### src/rtl/tlight_monitor_pkg.sv
// rtl/tlight_monitor_pkg.sv - shared traffic-light types and monitor defaults
package tlight_package;

  typedef enum logic [1:0] {
    RED    = 2'd0,
    YELLOW = 2'd1,
    GREEN  = 2'd2
  } tlight_control_t;

  typedef enum logic [2:0] {
    UNSYNC  = 3'd0,
    ALL_RED = 3'd1,
    WE_RDY  = 3'd2,
    WE_GO   = 3'd3,
    WE_STOP = 3'd4,
    NS_RDY  = 3'd5,
    NS_GO   = 3'd6,
    NS_STOP = 3'd7
  } tlight_mon_state_t;

  localparam int TLM_MIN_GREEN  = 10;
  localparam int TLM_MAX_GREEN  = 20;
  localparam int TLM_MAX_YELLOW = 4;

  function automatic logic is_go(tlight_mon_state_t s);
    return (s == WE_GO) || (s == NS_GO);
  endfunction

  function automatic logic is_stop(tlight_mon_state_t s);
    return (s == WE_STOP) || (s == NS_STOP);
  endfunction

  function automatic logic is_quiet(tlight_mon_state_t s);
    return (s == UNSYNC) || (s == ALL_RED);
  endfunction

endpackage

### src/rtl/tlight_monitor_if.sv
// rtl/tlight_monitor_if.sv - observed north-south / west-east light bus
interface tlight_monitor_if;
  import tlight_package::*;

  tlight_control_t ns;
  tlight_control_t we;

  modport master (output ns, output we);
  modport slave  (input ns, input we);

endinterface

### src/rtl/tlight_monitor_dwell_timer.sv
// rtl/tlight_monitor_dwell_timer.sv - saturating dwell counter with restart, hold-zero and limit checks
module tlight_dwell_timer #(
  parameter int CNT_W = 8
) (
  input  logic             clock,
  input  logic             reset_n,
  input  logic             restart,
  input  logic             hold_zero,
  input  logic [CNT_W-1:0] min_limit,
  input  logic [CNT_W-1:0] max_limit,
  output logic             too_short,
  output logic             too_long
);

  localparam logic [CNT_W-1:0] CNT_MAX = '1;

  logic [CNT_W-1:0] count;
  logic [CNT_W-1:0] count_next;

  always_comb begin
    count_next = count;
    if (hold_zero) begin
      count_next = '0;
    end else if (restart) begin
      count_next = CNT_W'(1);
    end else if (count != CNT_MAX) begin
      count_next = count + CNT_W'(1);
    end
  end

  always_ff @(posedge clock) begin
    if (!reset_n) begin
      count <= '0;
    end else begin
      count <= count_next;
    end
  end

  // too_short judges the dwell just completed; too_long judges the value about to be stored
  assign too_short = (count < min_limit);
  assign too_long  = ({1'b0, count_next} == ({1'b0, max_limit} + {{CNT_W{1'b0}}, 1'b1}));

endmodule

### src/rtl/tlight_monitor.sv
// rtl/tlight_monitor.sv - passive traffic-light bus checker: phase decode, conflict, sequence and dwell errors
// Optional TLIGHT_MON_STATS_EN adds the cycles_done counter of legally completed STOP phases.
module tlight_monitor
  import tlight_package::*;
#(
  parameter int CNT_W      = 8,
  parameter int MIN_GREEN  = TLM_MIN_GREEN,
  parameter int MAX_GREEN  = TLM_MAX_GREEN,
  parameter int MAX_YELLOW = TLM_MAX_YELLOW
) (
  input  logic              clock,
  input  logic              reset_n,
  tlight_monitor_if.slave   lights,
  input  logic              clear_err,
  output tlight_mon_state_t phase,
  output logic              synced,
  output logic              err_conflict,
  output logic              err_sequence,
  output logic              err_timing,
  output logic              err_pulse,
  output logic [CNT_W-1:0]  err_count
`ifdef TLIGHT_MON_STATS_EN
  ,
  output logic [15:0]       cycles_done
`endif
);

  localparam logic [CNT_W-1:0] CNT_MAX = '1;
  localparam logic [CNT_W-1:0] MIN_G   = CNT_W'(MIN_GREEN);
  localparam logic [CNT_W-1:0] MAX_G   = CNT_W'(MAX_GREEN);
  localparam logic [CNT_W-1:0] MAX_Y   = CNT_W'(MAX_YELLOW);

  tlight_control_t   ns;
  tlight_control_t   we;
  tlight_mon_state_t phase_next;
  logic              rr, ry, rg, yr, gr;
  logic              conflict;
  logic              seq_err;
  logic              timing_err;
  logic              err_event;
  logic              restart;
  logic              hold_zero;
  logic [CNT_W-1:0]  max_limit;
  logic              too_short;
  logic              too_long;

  assign ns = lights.ns;
  assign we = lights.we;

  assign rr = (ns == RED)    && (we == RED);
  assign ry = (ns == RED)    && (we == YELLOW);
  assign rg = (ns == RED)    && (we == GREEN);
  assign yr = (ns == YELLOW) && (we == RED);
  assign gr = (ns == GREEN)  && (we == RED);

  always_ff @(posedge clock) begin
    if (!reset_n) begin
      phase <= UNSYNC;
    end else begin
      phase <= phase_next;
    end
  end

  always_comb begin
    phase_next = phase;
    conflict   = 1'b0;
    seq_err    = 1'b0;
    if ((ns != RED) && (we != RED)) begin
      conflict   = 1'b1;
      phase_next = UNSYNC;
    end else begin
      // each synced state accepts its own pair (hold) or its legal successors' pairs
      case (phase)
        UNSYNC:  if (rr) phase_next = ALL_RED;
        ALL_RED: begin
          if (ry)       phase_next = WE_RDY;
          else if (yr)  phase_next = NS_RDY;
          else if (!rr) seq_err    = 1'b1;
        end
        WE_RDY: begin
          if (rg)       phase_next = WE_GO;
          else if (!ry) seq_err    = 1'b1;
        end
        WE_GO: begin
          if (ry)       phase_next = WE_STOP;
          else if (!rg) seq_err    = 1'b1;
        end
        WE_STOP: begin
          if (rr)       phase_next = ALL_RED;
          else if (yr)  phase_next = NS_RDY;
          else if (!ry) seq_err    = 1'b1;
        end
        NS_RDY: begin
          if (gr)       phase_next = NS_GO;
          else if (!yr) seq_err    = 1'b1;
        end
        NS_GO: begin
          if (yr)       phase_next = NS_STOP;
          else if (!gr) seq_err    = 1'b1;
        end
        NS_STOP: begin
          if (rr)       phase_next = ALL_RED;
          else if (ry)  phase_next = WE_RDY;
          else if (!yr) seq_err    = 1'b1;
        end
        default: phase_next = UNSYNC;
      endcase
      if (seq_err) phase_next = UNSYNC;
    end
  end

  assign restart   = (phase_next != phase);
  assign hold_zero = is_quiet(phase_next);
  assign max_limit = is_go(phase_next) ? MAX_G : MAX_Y;

  tlight_dwell_timer #(
    .CNT_W(CNT_W)
  ) u_dwell (
    .clock    (clock),
    .reset_n  (reset_n),
    .restart  (restart),
    .hold_zero(hold_zero),
    .min_limit(MIN_G),
    .max_limit(max_limit),
    .too_short(too_short),
    .too_long (too_long)
  );

  // a conflict takes precedence over the dwell checks as well as the sequence check
  assign timing_err = !conflict &&
                      ((is_go(phase) && restart && too_short) || (too_long && !hold_zero));
  assign err_event  = conflict || seq_err || timing_err;

  always_ff @(posedge clock) begin
    if (!reset_n) begin
      synced       <= 1'b0;
      err_conflict <= 1'b0;
      err_sequence <= 1'b0;
      err_timing   <= 1'b0;
      err_pulse    <= 1'b0;
      err_count    <= '0;
    end else begin
      synced    <= (phase_next != UNSYNC);
      err_pulse <= err_event;
      if (clear_err) begin
        err_conflict <= conflict;
        err_sequence <= seq_err;
        err_timing   <= timing_err;
        err_count    <= err_event ? CNT_W'(1) : '0;
      end else begin
        err_conflict <= err_conflict | conflict;
        err_sequence <= err_sequence | seq_err;
        err_timing   <= err_timing   | timing_err;
        if (err_event && (err_count != CNT_MAX)) begin
          err_count <= err_count + CNT_W'(1);
        end
      end
    end
  end

`ifdef TLIGHT_MON_STATS_EN
  logic stop_exit;

  assign stop_exit = is_stop(phase) && restart && !conflict && !seq_err;

  always_ff @(posedge clock) begin
    if (!reset_n) begin
      cycles_done <= '0;
    end else begin
      cycles_done <= cycles_done + 16'(stop_exit);
    end
  end
`endif

endmodule

### src/flat_wrapper.sv
// flat-port wrapper written by rule: the top's interface ports become plain ports
module tlight_monitor_flat import tlight_package::*;
#(
  parameter int CNT_W      = 8,
  parameter int MIN_GREEN  = TLM_MIN_GREEN,
  parameter int MAX_GREEN  = TLM_MAX_GREEN,
  parameter int MAX_YELLOW = TLM_MAX_YELLOW
)
  (clock, reset_n, clear_err, phase, synced, err_conflict, err_sequence, err_timing, err_pulse, err_count, lights_ns, lights_we);
  tlight_monitor_if lights_i ();
  input  logic clock;
  input  logic reset_n;
  input  logic clear_err;
  output tlight_mon_state_t phase;
  output logic synced;
  output logic err_conflict;
  output logic err_sequence;
  output logic err_timing;
  output logic err_pulse;
  output logic [CNT_W-1:0] err_count;
  input wire logic [$bits(lights_i.ns)-1:0] lights_ns;
  input wire logic [$bits(lights_i.we)-1:0] lights_we;
  assign lights_i.ns = lights_ns;
  assign lights_i.we = lights_we;
  tlight_monitor #(.CNT_W(CNT_W), .MIN_GREEN(MIN_GREEN), .MAX_GREEN(MAX_GREEN), .MAX_YELLOW(MAX_YELLOW)) u_core (.clock(clock), .reset_n(reset_n), .lights(lights_i), .clear_err(clear_err), .phase(phase), .synced(synced), .err_conflict(err_conflict), .err_sequence(err_sequence), .err_timing(err_timing), .err_pulse(err_pulse), .err_count(err_count));
endmodule
### config.mk
export PLATFORM = asap7
export DESIGN_NAME = tlight_monitor_flat
export DESIGN_NICKNAME = d
export VERILOG_FILES = /design/src/rtl/tlight_monitor_pkg.sv /design/src/rtl/tlight_monitor_if.sv /design/src/rtl/tlight_monitor_dwell_timer.sv /design/src/rtl/tlight_monitor.sv /design/src/flat_wrapper.sv
export SDC_FILE = /design/constraint.sdc
export NUM_CORES = 1
export LEC_CHECK = 0
export ABC_AREA = 0
export BUFFER_PORTS_ARGS = -buffer_cell BUFx2_ASAP7_75t_R
export CORE_MARGIN = 1
export CORE_UTILIZATION = 64
export CORNER = WC
export CTS_CLUSTER_SIZE = 40
export DETAILED_ROUTE_END_ITERATION = 8
export GPL_TIMING_DRIVEN = 1
export PLACE_DENSITY = 0.95
export RECOVER_POWER = 25
export SLEW_MARGIN = 5
export SYNTH_ARGS = -nofsm -noshare
export SYNTH_HDL_FRONTEND = slang
export SYNTH_SLANG_ARGS = --single-unit
### constraint.sdc
# times in ps, capacitances in fF
create_clock -name clock -period 900 [get_ports clock]
set_input_delay 0 -clock clock [delete_from_list [all_inputs] [get_ports clock]]
set_output_delay 0 -clock clock [all_outputs]
set_load 3 [all_outputs]
### asap7_excerpts/config.mk
# Some lines of asap7/config.mk
# The design's config.mk overrides what is set with ?=.
export DONT_USE_CELLS          = *x1p*_ASAP7* *xp*_ASAP7*
export DONT_USE_CELLS          += SDF* ICG*
export PLACE_DENSITY ?= 0.60
export MIN_ROUTING_LAYER       ?= M2
export MIN_CLK_ROUTING_LAYER   ?= M4
export MAX_ROUTING_LAYER       ?= M7
### asap7_excerpts/tech.lef
# Some lines of asap7/lef/asap7_tech_1x_201209.lef
LAYER M1
  TYPE ROUTING ;
  DIRECTION VERTICAL ;
  PITCH 0.036 ;
  WIDTH 0.018 ;
END M1
LAYER M2
  TYPE ROUTING ;
  DIRECTION HORIZONTAL ;
  WIDTH 0.018 ;
  PITCH 0.045 0.036 ;
END M2
LAYER M3
  TYPE ROUTING ;
  DIRECTION VERTICAL ;
  PITCH 0.036 ;
  WIDTH 0.018 ;
END M3
LAYER M4
  TYPE ROUTING ;
  DIRECTION HORIZONTAL ;
  PITCH 0.048 ;
  WIDTH 0.024 ;
END M4
LAYER M5
  TYPE ROUTING ;
  DIRECTION VERTICAL ;
  PITCH 0.048 ;
  WIDTH 0.024 ;
END M5
LAYER M6
  TYPE ROUTING ;
  DIRECTION HORIZONTAL ;
  PITCH 0.064 ;
  WIDTH 0.032 ;
END M6
LAYER M7
  TYPE ROUTING ;
  DIRECTION VERTICAL ;
  PITCH 0.064 ;
  WIDTH 0.032 ;
  TYPE ROUTING ;
  DIRECTION VERTICAL ;
END M7
# Some lines of asap7/lef/asap7sc7p5t_28_R_1x_220121a.lef
SITE asap7sc7p5t
  CLASS CORE ;
  SIZE 0.054 BY 0.270 ;
END asap7sc7p5t
### asap7_excerpts/setRC.tcl
# Some lines of asap7/setRC.tcl
# kohm/um and fF/um, for estimates until the routed wires are extracted.
set_layer_rc -layer M2 -resistance 4.62311E-02 -capacitance 1.84542E-01
set_layer_rc -layer M3 -resistance 3.63251E-02 -capacitance 1.53955E-01
set_layer_rc -layer M4 -resistance 2.03083E-02 -capacitance 1.89434E-01
set_layer_rc -layer M5 -resistance 1.93005E-02 -capacitance 1.71593E-01
set_layer_rc -layer M6 -resistance 1.18619E-02 -capacitance 1.76146E-01
set_layer_rc -layer M7 -resistance 1.25311E-02 -capacitance 1.47030E-01
set_wire_rc -signal -resistance 3.23151E-02 -capacitance 1.73323E-01
set_wire_rc -clock -resistance 5.13971E-02 -capacitance 1.44549E-01
### asap7_excerpts/cells.lib
/* Parts of the Liberty data used for synthesis and timing (excerpt, values as in the source). It
   holds, for a selection of cell families, the type with the most instances after synthesis (run
   1). It also covers part of the worst setup path after synthesis (run 1). Delay tables are given
   for some arcs of that path. Where several tables fit an arc's edges, the slowest sets its delay;
   tables that set no delay on this path are left out. Further tables are examples, with their first
   few index points only. All files have the units and conditions of the first. Everything else is
   left out. */
/* asap7/lib/NLDM/asap7sc7p5t_INVBUF_RVT_SS_nldm_220122.lib.gz */
library (asap7sc7p5t_INVBUF_RVT_SS_nldm_211120) {
  delay_model : table_lookup;
  capacitive_load_unit (1,ff);
  leakage_power_unit : "1pW";
  time_unit : "1ps";
  voltage_unit : "1V";
  nom_temperature : 100;
  nom_voltage : 0.63;
  operating_conditions (PVT_0P63V_100C) {
    process : 1;
    temperature : 100;
    voltage : 0.63;
  }
  lu_table_template (delay_template_7x7_x1) {
    variable_1 : input_net_transition;
    variable_2 : total_output_net_capacitance;
  }
  cell (BUFx3_ASAP7_75t_R) {
    area : 0.08748;
    pin (Y) {
      direction : output;
      function : "A";
      timing () {
        related_pin : "A";
        timing_sense : positive_unate;
        timing_type : combinational;
        cell_fall (delay_template_7x7_x1) {
          index_1 ("5, 10, 20, 40, 80, 160, 320");
          index_2 ("1.44, 2.88, 5.76, 11.52, 23.04, 46.08, 92.16");
          values ( \
            "24.8193, 28.1881, 33.8516, 43.8214, 62.7618, 100.097, 174.548", \
            "26.432, 29.8185, 35.4588, 45.4512, 64.3912, 101.754, 176.216", \
            "30.0864, 33.4763, 39.1304, 49.1311, 68.0859, 105.434, 179.877", \
            "37.0392, 40.4033, 46.0787, 56.0753, 74.8951, 112.239, 186.67", \
            "47.6339, 51.3206, 57.2445, 67.4644, 86.3942, 123.388, 197.774", \
            "61.529, 65.5229, 72.0153, 82.5057, 101.724, 138.992, 212.794", \
            "79.2514, 83.8899, 91.0093, 102.165, 121.673, 158.937, 233.361" \
          );
        }
      }
    }
    pin (A) {
      direction : input;
      capacitance : 0.587707;
    }
  }
  cell (INVx1_ASAP7_75t_R) {
    area : 0.04374;
    leakage_power () {
      value : 707.158;
    }
    pin (Y) {
      direction : output;
      function : "!A";
    }
    pin (A) {
      direction : input;
      capacitance : 0.578766;
    }
  }
}
/* asap7/lib/NLDM/asap7sc7p5t_OA_RVT_SS_nldm_211120.lib.gz */
library (asap7sc7p5t_OA_RVT_SS_nldm_211120) {
  lu_table_template (delay_template_7x7_x1) {
    variable_1 : input_net_transition;
    variable_2 : total_output_net_capacitance;
  }
  cell (OA211x2_ASAP7_75t_R) {
    area : 0.11664;
    pin (Y) {
      direction : output;
      function : "(A1 * B * C) + (A2 * B * C)";
      timing () {
        related_pin : "C";
        timing_sense : positive_unate;
        timing_type : combinational;
        when : "(A1 * A2 * B)";
        cell_fall (delay_template_7x7_x1) {
          index_1 ("5, 10, 20, 40, 80, 160, 320");
          index_2 ("1.44, 2.88, 5.76, 11.52, 23.04, 46.08, 92.16");
          values ( \
            "55.3076, 61.622, 71.4805, 87.7391, 116.997, 173.55, 285.534", \
            "56.8892, 63.1709, 73.0247, 89.2667, 118.586, 175.052, 287.016", \
            "60.2558, 66.5479, 76.3532, 92.6877, 122.004, 178.452, 290.452", \
            "67.6786, 73.9354, 83.786, 100.105, 129.462, 185.945, 297.911", \
            "82.7357, 88.9136, 98.7675, 115.105, 144.441, 200.895, 312.886", \
            "109.168, 115.834, 126.065, 142.508, 171.878, 228.248, 340.224", \
            "146.833, 154.321, 165.662, 183.218, 213.314, 269.73, 381.673" \
          );
        }
      }
    }
    pin (A1) {
      direction : input;
      capacitance : 0.452518;
    }
    pin (A2) {
      direction : input;
      capacitance : 0.481403;
    }
    pin (B) {
      direction : input;
      capacitance : 0.364942;
    }
    pin (C) {
      direction : input;
      capacitance : 0.375156;
    }
  }
}
/* asap7/lib/NLDM/asap7sc7p5t_SEQ_RVT_SS_nldm_220123.lib */
library (asap7sc7p5t_SEQ_RVT_SS_nldm_220123) {
  power_lut_template (passive_power_template_7x1) {
    variable_1 : input_transition_time;
  }
  cell (DFFHQNx1_ASAP7_75t_R) {
    area : 0.2916;
    leakage_power () {
      value : 3148.24;
    }
    pin (QN) {
      direction : output;
      function : "IQN";
    }
    pin (CLK) {
      direction : input;
      capacitance : 0.446638;
      internal_power () {
        when : "(!D * !QN)";
        fall_power (passive_power_template_7x1) {
          index_1 ("5, 10");
          values ( \
            "0.451302, 0.449199" \
          );
        }
      }
    }
    pin (D) {
      direction : input;
      capacitance : 0.524726;
    }
    ff (IQN,IQNN) {
      clocked_on : "CLK";
      next_state : "!D";
    }
  }
}
/* asap7/lib/NLDM/asap7sc7p5t_SIMPLE_RVT_SS_nldm_211120.lib.gz */
library (asap7sc7p5t_SIMPLE_RVT_SS_nldm_211120) {
  lu_table_template (delay_template_7x7_x1) {
    variable_1 : input_net_transition;
    variable_2 : total_output_net_capacitance;
  }
  power_lut_template (power_template_7x7_x1) {
    variable_1 : input_transition_time;
    variable_2 : total_output_net_capacitance;
  }
  cell (NOR2x1_ASAP7_75t_R) {
    area : 0.08748;
    leakage_power () {
      value : 1352.53;
    }
    pin (Y) {
      direction : output;
      function : "(!A * !B)";
      internal_power () {
        related_pin : "B";
        rise_power (power_template_7x7_x1) {
          index_1 ("5, 10, 20");
          index_2 ("0.72, 1.44");
          values ( \
            "0.179063, 0.181669", \
            "0.174262, 0.177388", \
            "0.170389, 0.172932" \
          );
        }
      }
    }
    pin (A) {
      direction : input;
      capacitance : 0.940205;
    }
    pin (B) {
      direction : input;
      capacitance : 0.955654;
    }
  }
  cell (OR5x1_ASAP7_75t_R) {
    area : 0.11664;
    pin (Y) {
      direction : output;
      function : "(A) + (B) + (C) + (D) + (E)";
      timing () {
        related_pin : "A";
        timing_sense : positive_unate;
        timing_type : combinational;
        cell_fall (delay_template_7x7_x1) {
          index_1 ("5, 10, 20, 40, 80, 160, 320");
          index_2 ("0.72, 1.44, 2.88, 5.76, 11.52, 23.04, 46.08");
          values ( \
            "58.7208, 65.8109, 76.9794, 95.0043, 125.947, 183.027, 294.773", \
            "59.2486, 66.3251, 77.5242, 95.5516, 126.516, 183.615, 295.321", \
            "60.8099, 67.8923, 79.1047, 97.1537, 128.106, 185.149, 296.907", \
            "65.0015, 72.0665, 83.26, 101.309, 132.225, 189.348, 301.075", \
            "74.7448, 81.8318, 93.0257, 111.14, 142.068, 199.19, 310.93", \
            "88.8485, 96.0109, 107.477, 126.172, 157.662, 215.102, 326.832", \
            "109.702, 117.141, 128.419, 147.535, 179.461, 237.746, 350.105" \
          );
        }
      }
    }
    pin (A) {
      direction : input;
      capacitance : 0.483058;
    }
    pin (B) {
      direction : input;
      capacitance : 0.434739;
    }
    pin (C) {
      direction : input;
      capacitance : 0.433194;
    }
    pin (D) {
      direction : input;
      capacitance : 0.434474;
    }
    pin (E) {
      direction : input;
      capacitance : 0.47167;
    }
  }
}
The excerpt's cells in the synthesized netlist (run 1)
{"cell_type": "INVx1", "count": 25, "area_um2": 1.094}
{"cell_type": "DFFHQNx1", "count": 24, "area_um2": 6.998}
{"cell_type": "NOR2x1", "count": 17, "area_um2": 1.487}
{"cell_type": "OA211x2", "count": 8, "area_um2": 0.933}
{"cell_type": "OR5x1", "count": 4, "area_um2": 0.467}
{"cell_type": "BUFx3", "count": 3, "area_um2": 0.262}
{"cell_type": "other types (29)", "count": 145, "area_um2": 16.446}
{"cell_type": "total", "count": 226, "area_um2": 27.687}

Worst setup path after synthesis (run 1), arc by arc
No wires, ideal clock.
{"block": "synth_path_start", "kind": "register -> register", "launch_clock_arrival_ps": 0.0}
{"cell_type": "DFFHQNx1", "arc": "CLK to QN", "edges": "rise to rise", "input_transition_ps": 0.0, "output_load_fF": 3.44, "cell_delay_ps": 91.4, "out_arrival_ps": 91.4}
{"cell_type": "INVx2", "arc": "A to Y", "edges": "rise to fall", "input_transition_ps": 66.3, "output_load_fF": 7.17, "cell_delay_ps": 43.3, "out_arrival_ps": 134.6}
{"cell_type": "OR5x1", "arc": "B to Y", "edges": "fall to fall", "input_transition_ps": 48.8, "output_load_fF": 0.37, "cell_delay_ps": 68.0, "out_arrival_ps": 202.7}
{"cell_type": "OA211x2", "arc": "C to Y", "edges": "fall to fall", "input_transition_ps": 22.3, "output_load_fF": 0.48, "cell_delay_ps": 56.9, "out_arrival_ps": 259.6}
{"cell_type": "OA211x2", "arc": "A2 to Y", "edges": "fall to fall", "input_transition_ps": 19.6, "output_load_fF": 4.12, "cell_delay_ps": 62.6, "out_arrival_ps": 322.2}
{"cell_type": "NOR2x1", "arc": "A to Y", "edges": "fall to rise", "input_transition_ps": 37.9, "output_load_fF": 1.72, "cell_delay_ps": 29.3, "out_arrival_ps": 351.5}
{"cell_type": "XNOR2x2", "arc": "B to Y", "edges": "rise to fall", "input_transition_ps": 34.2, "output_load_fF": 2.49, "cell_delay_ps": 63.9, "out_arrival_ps": 415.3}
{"cell_type": "OR5x1", "arc": "A to Y", "edges": "fall to fall", "input_transition_ps": 24.2, "output_load_fF": 1.12, "cell_delay_ps": 65.6, "out_arrival_ps": 481.0}
{"cell_type": "BUFx6f", "arc": "A to Y", "edges": "fall to fall", "input_transition_ps": 30.6, "output_load_fF": 6.27, "cell_delay_ps": 36.4, "out_arrival_ps": 517.3}
{"cell_type": "AO31x2", "arc": "A3 to Y", "edges": "fall to fall", "input_transition_ps": 18.2, "output_load_fF": 0.37, "cell_delay_ps": 29.9, "out_arrival_ps": 547.2}
{"cell_type": "OA211x2", "arc": "C to Y", "edges": "fall to fall", "input_transition_ps": 10.3, "output_load_fF": 0.59, "cell_delay_ps": 53.3, "out_arrival_ps": 600.5}
{"cell_type": "BUFx3", "arc": "A to Y", "edges": "fall to fall", "input_transition_ps": 20.1, "output_load_fF": 0.52, "cell_delay_ps": 28.0, "out_arrival_ps": 628.5}
{"block": "synth_capture", "arrival_time_ps": 628.5, "t_required_ps": 891.8, "slack_ps": 263.3}

==> results of run 1 <==
## cells in the final DEF, fill, tap and decap left out, types with 8 or more instances in the layout
master / instances
NAND2x1: 12
AO21x1: 9
INVx1: 25
NOR2x1: 17
BUFx2: 30
OA211x2: 8
OR3x1: 16
OR2x2: 11
DFFHQNx1: 24
AND3x1: 11
AND2x2: 12
## synthesized netlist by cell type, types with 2 or more instances
library cell,n
OR3x1,16
BUFx6f,3
AO21x1,9
AOI21x1,5
INVx1,25
OAI21x1,4
AOI221x1,2
BUFx3,3
AND3x1,11
AND2x2,12
AO31x2,5
AND4x1,7
NOR2x1,17
AND5x1,3
OR5x1,4
BUFx2,8
OR4x1,5
OR2x2,11
OAI22x1,3
OA31x2,5
XOR2x2,2
OA211x2,8
NOR3x1,2
NAND2x1,12
XNOR2x2,6
OA21x2,5
AOI211x1,2
DFFHQNx1,24
## per-stage QoR
| step | hold WS [ps] | worst slack [ps] | instance area, sq um | util, % |
|---|---|---|---|---|
| finish | 10.9 | 184 | 30.1 | 71.0 |
| global route | 11.3 | 165 | 30.1 | 71.0 |
| CTS | 8.97 | 184 | 30.1 | 71.0 |
| floorplan | 42.1 | 263 | 27.7 | - |
| detailed placement | 60.8 | 192 | 29.4 | 69.5 |
| global placement | 59.3 | 199 | 29.4 | 69.5 |
## flip-flops by register name, summed over array words and instances, names as in the netlist
register / flops
u_core.err_conflict: 1
u_core.synced: 1
u_core.err_sequence: 1
u_core.u_dwell.count: 8
u_core.err_timing: 1
u_core.err_pulse: 1
u_core.phase: 3
u_core.err_count: 8
## per-layer routing
| layer | wire length [microns] | part of all wire (%) | global-route usage [%] | vias up |
|---|---|---|---|---|
| M5 | 10 | 2.1 | 2.18 | 0 |
| M7 | 0 | 0 | 0 | - |
| M1 | - | - | - | 830 |
| M3 | 250 | 53 | 17.3 | 87 |
| M2 | 179 | 38 | 16.9 | 1081 |
| M6 | 0 | 0 | 0 | 0 |
| M4 | 33 | 7.0 | 1.97 | 14 |
## layout make-up
type	count	area (sq um)	share of cell area [%]
clock buffer	3	0.219	0.727
clock inverter	1	0.0729	0.242
inverter	26	1.15	3.83
multi-input combinational	162	18.3	60.7
sequential	24	7.00	23.3
tap	48	1.40	4.66
timing repair buffer	27	1.97	6.55
## kinds of logic (layout without fill, tap and decap cells)
group,Yosys count,in the layout,share of synthesized area [%]
xor+xnor,9,9,5.27
flops,24,24,25.3
compound gates,53,53,27.2
simple gates,100,100,33.5
buf+inv,40,57,8.79
## where the power goes
group | internal, mW | switching [mW]
Combinational | 0.00288 | 0.00394
Sequential | 0.0251 | 0.000405
Clock | 0.00312 | 0.00779
Total | 0.0311 | 0.0121
## critical path, delay by kind of cell, from the launching register on
kind	cells	cell delay, ps
buffers and inverters	1	58
XOR/XNOR	1	68
AO/OA/AOI/OAI	4	219
AND/OR/NAND/NOR	3	209
flip-flops	1	160
## worst min-delay path by stage
stage / end / slack (ps) / cells past startpoint
after global routing: u_core.err_count[7] / 11 / 4
after global placement: u_core.err_sequence / 59 / 3
after floorplan: u_core.u_dwell.count[0] / 42 / 2
after CTS: u_core.err_count[7] / 9 / 4
final: u_core.err_timing / 11 / 4
after detailed placement: u_core.err_conflict / 61 / 2
==> results by group, run 1 <==
GRT
  – Largest net degree at the start of global routing: 15
  – GRT Total Usage: under 10%
  – Grt ovf: 0
  – First-pass GRT wire length: between 700 and 800 microns
  – Number of global-route vias before repair: around 1,900

Worst setup path
  – R2r worst-path depth: 9
  – Reg-to-reg critical path startpoint: u_core.phase[0]
  – Crit-path max cell delay: between 150 and 200 ps
  – CP Launch Point: u_core.phase[0]
  – Reg2Reg Setup Slack: roughly 180 ps
  – Crit path to: u_core.err_count[6]
  – Reg-to-Reg End: u_core.err_count[6]
  – CP max stage cell: DFFHQNx1
  – Cells along the critical path: INVx2, OR5x1, OA211x2, OA211x2, NOR2x1, XNOR2x2, OR5x1, AO31x2, OA211x2
  – Crit start category: register
  – CP Class: register to register
  – CP most frequent cell: OA211x2
  – Worst EP arrival: 793 ps
  – WP data required: just under 1000 ps
  – Critical path peak fanout: 13
  – Crit. End Element: register

STA
  – Setup_tns: 0 ps
  – Fmax: about 1400 MHz
  – Setup Skew: roughly 7.2 ps
  – # setup viols final: 0
  – Final Hold Fails: 0
  – Post-layout min period: 716 ps
  – RSZ-0062 raised after global routing: no
  – Final Max Slew Viols: 0
  – Rel. slew slack: 46.7%
  – Period utilization: 79.6%
  – Slew @ Worst Pin: ~170 ps

Detailed routing
  – Vias: 2,012
  – Initial DRC count: 30
  – First-pass DRT Iterations: 3
  – Routed wire per std cell: around 1.6 microns
  – Routed WL: between 400 and 500 microns
  – Vias per cell: a little under 7
  – Final ANT Viol Nets: 0
  – Remaining DRCs: 0

Status
  – Outcome: complete, no violations

Power
  – PD cells: around 1500 mW/mm^2
  – Tot Pwr: 0.0436 mW
  – Max VDD drop: approximately 0.00057 V
  – Leak: ~390 nW

Clocking
  – Hold_buf cts: 5
  – Cts bufs inserted: 3
  – Reg clk slew, reported paths: approximately 67 ps
  – Root buffer cell: BUFx2
  – # resized after CTS: 0
  – Post-CTS Setup Repair Bufs: 0
  – Clock Latency Late Sink: roughly 75 ps
  – H-Tree Depth: 1
  – Max clock buf depth: 2
  – Clk sinks: 24
  – TritonCTS clock tree: done

Yosys
  – Synth Cell Area: around 28 sq um
  – Largest cells by area after synthesis: DFFHQNx1 (25%), NOR2x1 (5.4%), OR3x1 (5.1%)
  – Ys async rst share: 0%
  – #FFs+latches synth: 24
  – Net Count, Synth: around 230
  – Mapped Avg Cell Area: between 0.1 and 0.15 sq um
  – Share of the yosys chip area belonging to registers: ~25%
  – Netlist cell types: 35
  – Synth top area share: approximately a quarter
  – Primary FF master, synth: DFFHQNx1
  – Yosys synthesis warning count: 1
  – Post-synth top area cell: DFFHQNx1
  – Synth Instances: 226

Placement
  – Port Buffers: 22
  – DP Cell Count: about 280
  – Routability cong.: about 0.52
  – Detailed placement HPWL: about 370 microns

Floorplan
  – Row count: 24
  – Core box area: 42.3 sq um
  – Starting Density: 65.4%
  – Die ar.: around 74 sq um
  – I/O pin count: 23
  – Die width: 8.58 microns
  – Die H: 8.58 microns

Job
  – Max cap viols: 0

Final layout
  – Fin cells: 291
  – Final nets: 251
  – Diodes inserted: 0
  – Synth-to-layout area growth: 8.59%
  – Fillers: ~230
  – Share of layout cells above drive strength 1: 36.2%

Hold path
  – Hold WC Path Type: input port to register
  – Hold Startpoint: reset_n
Note: power is estimated with default switching activity, not from simulation.
==> run 2, diff against run 1 <==
--- a/config.mk
+++ b/config.mk
@@ -5,15 +5,15 @@
 export SDC_FILE = /design/constraint.sdc
 export NUM_CORES = 1
 export LEC_CHECK = 0
-export ABC_AREA = 0
+export ABC_AREA = 1
 export BUFFER_PORTS_ARGS = -buffer_cell BUFx2_ASAP7_75t_R
 export CORE_MARGIN = 1
-export CORE_UTILIZATION = 64
+export CORE_UTILIZATION = 60
 export CORNER = WC
 export CTS_CLUSTER_SIZE = 40
 export DETAILED_ROUTE_END_ITERATION = 8
 export GPL_TIMING_DRIVEN = 1
-export PLACE_DENSITY = 0.95
+export PLACE_DENSITY = 0.91
 export RECOVER_POWER = 25
 export SLEW_MARGIN = 5
 export SYNTH_ARGS = -nofsm -noshare
==> constraint.sdc (replaced) <==
# times in ps, capacitances in fF
create_clock -name clock -period 700 [get_ports clock]
set_input_delay 0 -clock clock [delete_from_list [all_inputs] [get_ports clock]]
set_output_delay 0 -clock clock [all_outputs]
set_load 3 [all_outputs]
==> run 2 against run 1 <==
  * Register-to-register slack got worse by 160 ps
  * Highest routed layer unchanged
  * Setup slack got worse by 160 ps
  * Critical path depth up 9
  * Critical endpoint is now u_core.err_count[3]
  * Largest cell class unchanged
  * Synthesized cell count up 20%
==> results by group, run 2 <==
Status
  – Outcome: complete, no violations

Power
  – Tot Pwr: 0.0582 mW
  – Leak: ~460 nW
  – Max VDD drop: ~0.00056 V
  – PD cells: between 1500 and 2000 mW/mm^2

Hold path
  – Hold Startpoint: lights_we[0]
  – Hold WC Path Type: input port to register

Clocking
  – Clk sinks: 24
  – Clock Latency Late Sink: between 70 and 80 ps
  – TritonCTS clock tree: done
  – H-Tree Depth: 1
  – Reg clk slew, reported paths: between 60 and 70 ps
  – Max clock buf depth: 2
  – Root buffer cell: BUFx2
  – Cts bufs inserted: 3

Placement
  – Port Buffers: 22
  – Routability cong.: approximately 0.51
  – Detailed placement HPWL: just over 400 microns
  – Area after DPL: 33.0 sq um

STA
  – Post-layout min period: 674 ps
  – Rel. slew slack: about two fifths
  – Final Max Slew Viols: 0
  – Setup_tns: 0 ps
  – Final hold slack: roughly 5.1 ps
  – Slew @ Worst Pin: 195 ps
  – Setup Skew: about 7.3 ps
  – # setup viols final: 0
  – Final Hold Fails: 0
  – Period utilization: a little over nine tenths
  – RSZ-0062 raised after global routing: no
  – Fmax: roughly 1500 MHz

Final layout
  – Share of layout cells above drive strength 1: about 28%
  – Final Util: between 60% and 70%
  – Fin area: 34.0 sq um
  – Final nets: slightly above 300
  – Most frequent cells in the layout: INVx1 (49), NOR2x1 (37), BUFx2 (33), NAND2x1 (24), DFFHQNx1 (23)
  – Synth-to-layout area growth: 10.9%
  – Diodes inserted: 0
  – Top flop regs: u_core.err_count: 8 flops, u_core.u_dwell.count: 8 flops, u_core.phase: 3 flops
  – Commonest non-fill, non-tap cell in the layout: INVx1

Yosys
  – Yosys synthesis warning count: 1
  – Primary FF master, synth: DFFHQNx1
  – Ys async rst share: 0%
  – Netlist cell types: 34
  – Synth top cells by count: INVx1 (49), NOR2x1 (37), DFFHQNx1 (24), NAND2x1 (24), OAI21x1 (19)
  – Mapped Avg Cell Area: about 0.11 sq um
  – Net Count, Synth: 278
  – Post-synth top area cell: DFFHQNx1
  – Share of the yosys chip area belonging to registers: between 20% and 30%
  – Synth top area share: roughly 23%
  – Most numerous cell in the Yosys netlist: INVx1
  – Largest cells by area after synthesis: DFFHQNx1 (23%), NOR2x1 (11%), OAI21x1 (7.2%)
  – Synth Instances: 271
  – #FFs+latches synth: 24
  – Synth Cell Area: 30.7 sq um

GRT
  – Global Route M2 Usage: 17.1%
  – Largest net degree at the start of global routing: 16
  – M3 Track Usage GR: 15.9%
  – Grt ovf: 0
  – Number of global-route vias before repair: 2,028
  – GRT Total Usage: about 7.7%
  – Global route hottest layer: M2
  – M4 usage: under 10%
  – First-pass GRT wire length: around 870 microns

Detailed routing
  – M3 routed WL: between 200 and 300 microns
  – Vias per cell: around 6.3
  – Routed M4 length: ~48 microns
  – Vias: around 2,200
  – Remaining DRCs: 0
  – Wl on M2: about 200 microns
  – Routed WL: 530 microns
  – Routed wire per std cell: between 1.5 and 2 microns
  – Initial DRC count: 14
  – First-pass DRT Iterations: 3
  – Final ANT Viol Nets: 0

Floorplan
  – I/O pin count: 23
  – Core box area: 49.7 sq um
  – Starting Density: around three fifths
  – Die width: a little over 9 microns
  – Die H: 9.15 microns
  – Die ar.: about 84 sq um
  – Row count: 26

Worst setup path
  – Crit. End Element: register
  – CP Class: register to register
  – WP data required: around 750 ps
  – Critical path peak fanout: 7
  – CP Launch Point: u_core.phase[0]
  – Reg-to-reg critical path startpoint: u_core.phase[0]
  – Worst EP arrival: 729 ps
  – Crit start category: register

Job
  – Max cap viols: 0
[run 2: routing by layer]
metal | share of wire (%) | vias up
M5 | 2.6 | 0
M3 | 50 | 113
M6 | 0 | 0
M4 | 9.1 | 17
M7 | 0 | -
M2 | 38 | 1162
M1 | - | 902
[run 2: per-stage QoR]
step	setup slack (ps)	std cells
final	25.6	351
after global routing	0.587	351
after CTS	6.58	347
after detailed placement	17.3	339
after global placement	27.2	339
after floorplan	65.9	271
[run 2: worst max-delay path, cell delays in order, from the launching register on]
cell	delay, ps
DFFHQNx1	89
BUFx5	53
INVx11	21
NOR2x2	21
NAND2x1	22
AOI21x1	25
INVx2	16
NAND2x1	16
AOI21x1	45
OAI21x1	44
XOR2x2	63
NOR2x2	28
OR3x1	59
INVx1	23
AOI21x1	22
AOI21x1	23
BUFx6f	36
OAI21x1	18
AOI21x1	21
[run 2: worst paths after layout]
check / end / slack (ps) / cells past startpoint
setup / recovery: u_core.err_count[3] / 26 / 18
hold / removal: u_core.err_conflict / 5 / 4
setup reg to reg: u_core.err_count[3] / 26 / 18
hold reg to reg: u_core.err_timing / 96 / 2
[run 2: timing repair]
| item | in CTS | in global routing |
|---|---|---|
| endpoints found under the setup margin | 4 | 6 |
| pin swaps | 0 | 2 |
| resized for setup | 1 | 0 |
| hold buffers | 4 | 0 |
| gates cloned | 0 | 0 |
| setup buffers | 0 | 4 |
| hold endpoints to repair | 18 | 0 |
[run 2: cell families (layout without fill, tap and decap cells)]
logic type	Yosys count	after routing	synth area share (%)
simple gates	115	115	39.2
xor+xnor	6	6	3.23
buf+inv	66	94	12.9
compound gates	60	60	21.8
flops	24	24	22.8
[run 2: where the power goes]
group          total [mW]  switching [mW]  internal, mW
sequential         0.0327        0.000303        0.0324
combinational      0.0108         0.00676       0.00366
clock              0.0146          0.0106       0.00402
[run 2: layout make-up]
| type | instances | area (sq um) |
|---|---|---|
| clock inverters | 1 | 0.0729 |
| multi-input cells | 181 | 19.7 |
| well taps | 52 | 1.52 |
| fillers | 260 | 15.6 |
| repair buffers | 34 | 2.71 |
| inverters | 56 | 2.78 |
| clock buffers | 3 | 0.219 |
| flip-flops and latches | 24 | 7.01 |
==> run 3, diff against run 2 <==
--- a/config.mk
+++ b/config.mk
@@ -8,12 +8,12 @@
 export ABC_AREA = 1
 export BUFFER_PORTS_ARGS = -buffer_cell BUFx2_ASAP7_75t_R
 export CORE_MARGIN = 1
-export CORE_UTILIZATION = 60
+export CORE_UTILIZATION = 35
 export CORNER = WC
 export CTS_CLUSTER_SIZE = 40
 export DETAILED_ROUTE_END_ITERATION = 8
 export GPL_TIMING_DRIVEN = 1
-export PLACE_DENSITY = 0.91
+export PLACE_DENSITY = 0.63
 export RECOVER_POWER = 25
 export SLEW_MARGIN = 5
 export SYNTH_ARGS = -nofsm -noshare
==> run 3 against run 2 <==
  * Sequential power about the same
  * Routed wire length down 1.3%
  * Via count down 1.5%
  * Critical path depth down 2
  * Combinational power about the same
  * Clock skew up 2.1 ps
  * Largest cell class unchanged
==> results by group, run 3 (synthesized netlist as in run 2, its figures left out) <==
Status
  – Outcome: complete, no violations

Worst setup path
  – Crit. End Element: register
  – Crit start category: register
  – CP Class: register to register
  – Cells along the critical path: BUFx6f, NOR2x2, NAND2x2, NAND2x1, OAI21x1, NAND2x1, AOI21x1, OAI21x1, XOR2x2, NOR2x2, NAND2x2, XOR2x1, AOI21x1, AOI21x1, OAI21x1, AOI21x1
  – Delay-heaviest family, CP: compound AO/OA/AOI/OAI gates
  – CP most frequent cell: AOI21x1
  – Worst EP arrival: approximately 720 ps
  – Crit-path max cell delay: around 100 ps
  – Crit path buf inv count: 1
  – Critical path peak fanout: 7
  – WP data required: 750 ps
  – CP max stage cell: DFFHQNx1

Floorplan
  – Core box area: roughly 85 sq um
  – Die width: around 11 microns
  – Die ar.: approximately 130 sq um
  – Die H: roughly 11 microns
  – I/O pin count: 23
  – Starting Density: 36.0%
  – Row count: 34

Clocking
  – Reg clk slew, reported paths: a little under 70 ps
  – Max clock buf depth: 2
  – Cts bufs inserted: 3
  – H-Tree Depth: 1
  – Root buffer cell: BUFx2
  – Clk sinks: 24
  – TritonCTS clock tree: done
  – Clock Latency Late Sink: 76 ps

Detailed routing
  – Routed wire per std cell: around 1.4 microns
  – M3 routed WL: 251 microns
  – First-pass DRT Iterations: 2
  – Vias: roughly 2,200
  – Vias per cell: ~5.8
  – Wl on M2: between 200 and 250 microns
  – Max layer used: M5
  – Remaining DRCs: 0
  – Routed WL: approximately 520 microns
  – Final ANT Viol Nets: 0
  – Initial DRC count: 22
  – Routed M4 length: 37 microns

Final layout
  – Share of layout cells above drive strength 1: 29.6%
  – Top flop regs: u_core.err_count: 8 flops, u_core.u_dwell.count: 8 flops, u_core.phase: 3 flops
  – Multi-input logic area: a little under 20 sq um
  – Register area: roughly 7.0 sq um
  – Synth-to-layout area growth: 14.7%
  – Fillers: between 400 and 500
  – Final nets: 315
  – Final Util: just over 40%
  – Commonest non-fill, non-tap cell in the layout: INVx1
  – Most frequent cells in the layout: INVx1 (48), BUFx2 (38), NOR2x1 (37), NAND2x1 (24), DFFHQNx1 (24)
  – Diodes inserted: 0

Power
  – Max VDD drop: ~0.0007 V
  – PD cells: 1630 mW/mm^2
  – Leak: roughly 480 nW

GRT
  – Largest net degree at the start of global routing: 16
  – Number of global-route vias before repair: approximately 2,000
  – First-pass GRT wire length: 870 microns
  – GRT Total Usage: slightly above 5%
  – Grt ovf: 0

Placement
  – Port Buffers: 22
  – Routability cong.: between 0.5 and 0.6
  – Detailed placement HPWL: a little over 400 microns

STA
  – Fmax: roughly 1500 MHz
  – RSZ-0062 raised after global routing: yes
  – Post-layout min period: ~670 ps
  – Final hold slack: roughly 5 ps
  – Final Hold Fails: 0
  – Setup Skew: 9.41 ps
  – # setup viols final: 0
  – Final Max Slew Viols: 0
  – Slew @ Worst Pin: 190 ps
  – Period utilization: between 90% and 100%
  – Rel. slew slack: between 40 and 50%

Job
  – Max cap viols: 0

Hold path
  – Hold WC Path Type: input port to register
-- run 3: worst paths after layout --
kind | endpoint | cells past startpoint | slack, ps | start
setup / recovery | u_core.err_count[4] | 16 | 26 | u_core.phase[1]
hold / removal | u_core.err_conflict | 4 | 5 | lights_we[0]
setup reg to reg | u_core.err_count[4] | 16 | 26 | u_core.phase[1]
hold reg to reg | u_core.err_sequence | 2 | 95 | u_core.err_sequence
-- run 3: worst min-delay path, delay by kind of cell --
family	cells	cell delay (ps)
buffers and inverters	1	27
and+or+nand+nor	2	49
AOI/OAI and AO/OA	1	36
-- run 3: routing by layer --
layer,track usage [%],up-vias
M7,0,-
M6,0,0
M5,1.13,0
M4,1.37,17
M3,9.87,81
M2,12.5,1145
M1,-,918
-- run 3: layout make-up --
| type | instances | area share [%] |
|---|---|---|
| Sequential cell | 24 | 19.9 |
| Inverter | 56 | 7.95 |
| Clock buffer | 3 | 0.621 |
| Multi-Input combinational cell | 181 | 56.0 |
| Clock inverter | 1 | 0.207 |
| Timing Repair Buffer | 42 | 9.65 |
| Tap cell | 68 | 5.63 |
-- run 3: power breakdown --
group	switching [mW]	internal, mW	leakage (nW)
combinational	0.00669	0.00358	414
sequential	0.000305	0.0324	61.6
clock	0.0101	0.00400	3.89
total	0.0171	0.0399	480
-- run 3: repair_timing --
item,4_1_cts,5_1_grt
setup buffers,0,12
endpoints found under the setup margin,0,6
hold buffers,4,0
resized for setup,0,2
endpoints found under the hold margin,18,0
-- run 3: stage by stage --
| step | setup TNS, ps | instances | power, mW | area, sq um | setup WS, ps |
|---|---|---|---|---|---|
| after global routing | -35.8 | 375 | 0.0594 | 35.2 | -7.00 |
| after floorplan | 0 | 271 | 0.0421 | 30.7 | 65.9 |
| final | 0 | 375 | 0.0575 | 35.2 | 26.2 |
| after detailed placement | 0 | 354 | 0.0439 | 33.5 | 25.9 |
| after CTS | 0 | 362 | 0.0573 | 34.1 | 7.74 |
| after global placement | 0 | 354 | 0.0439 | 33.5 | 32.6 |
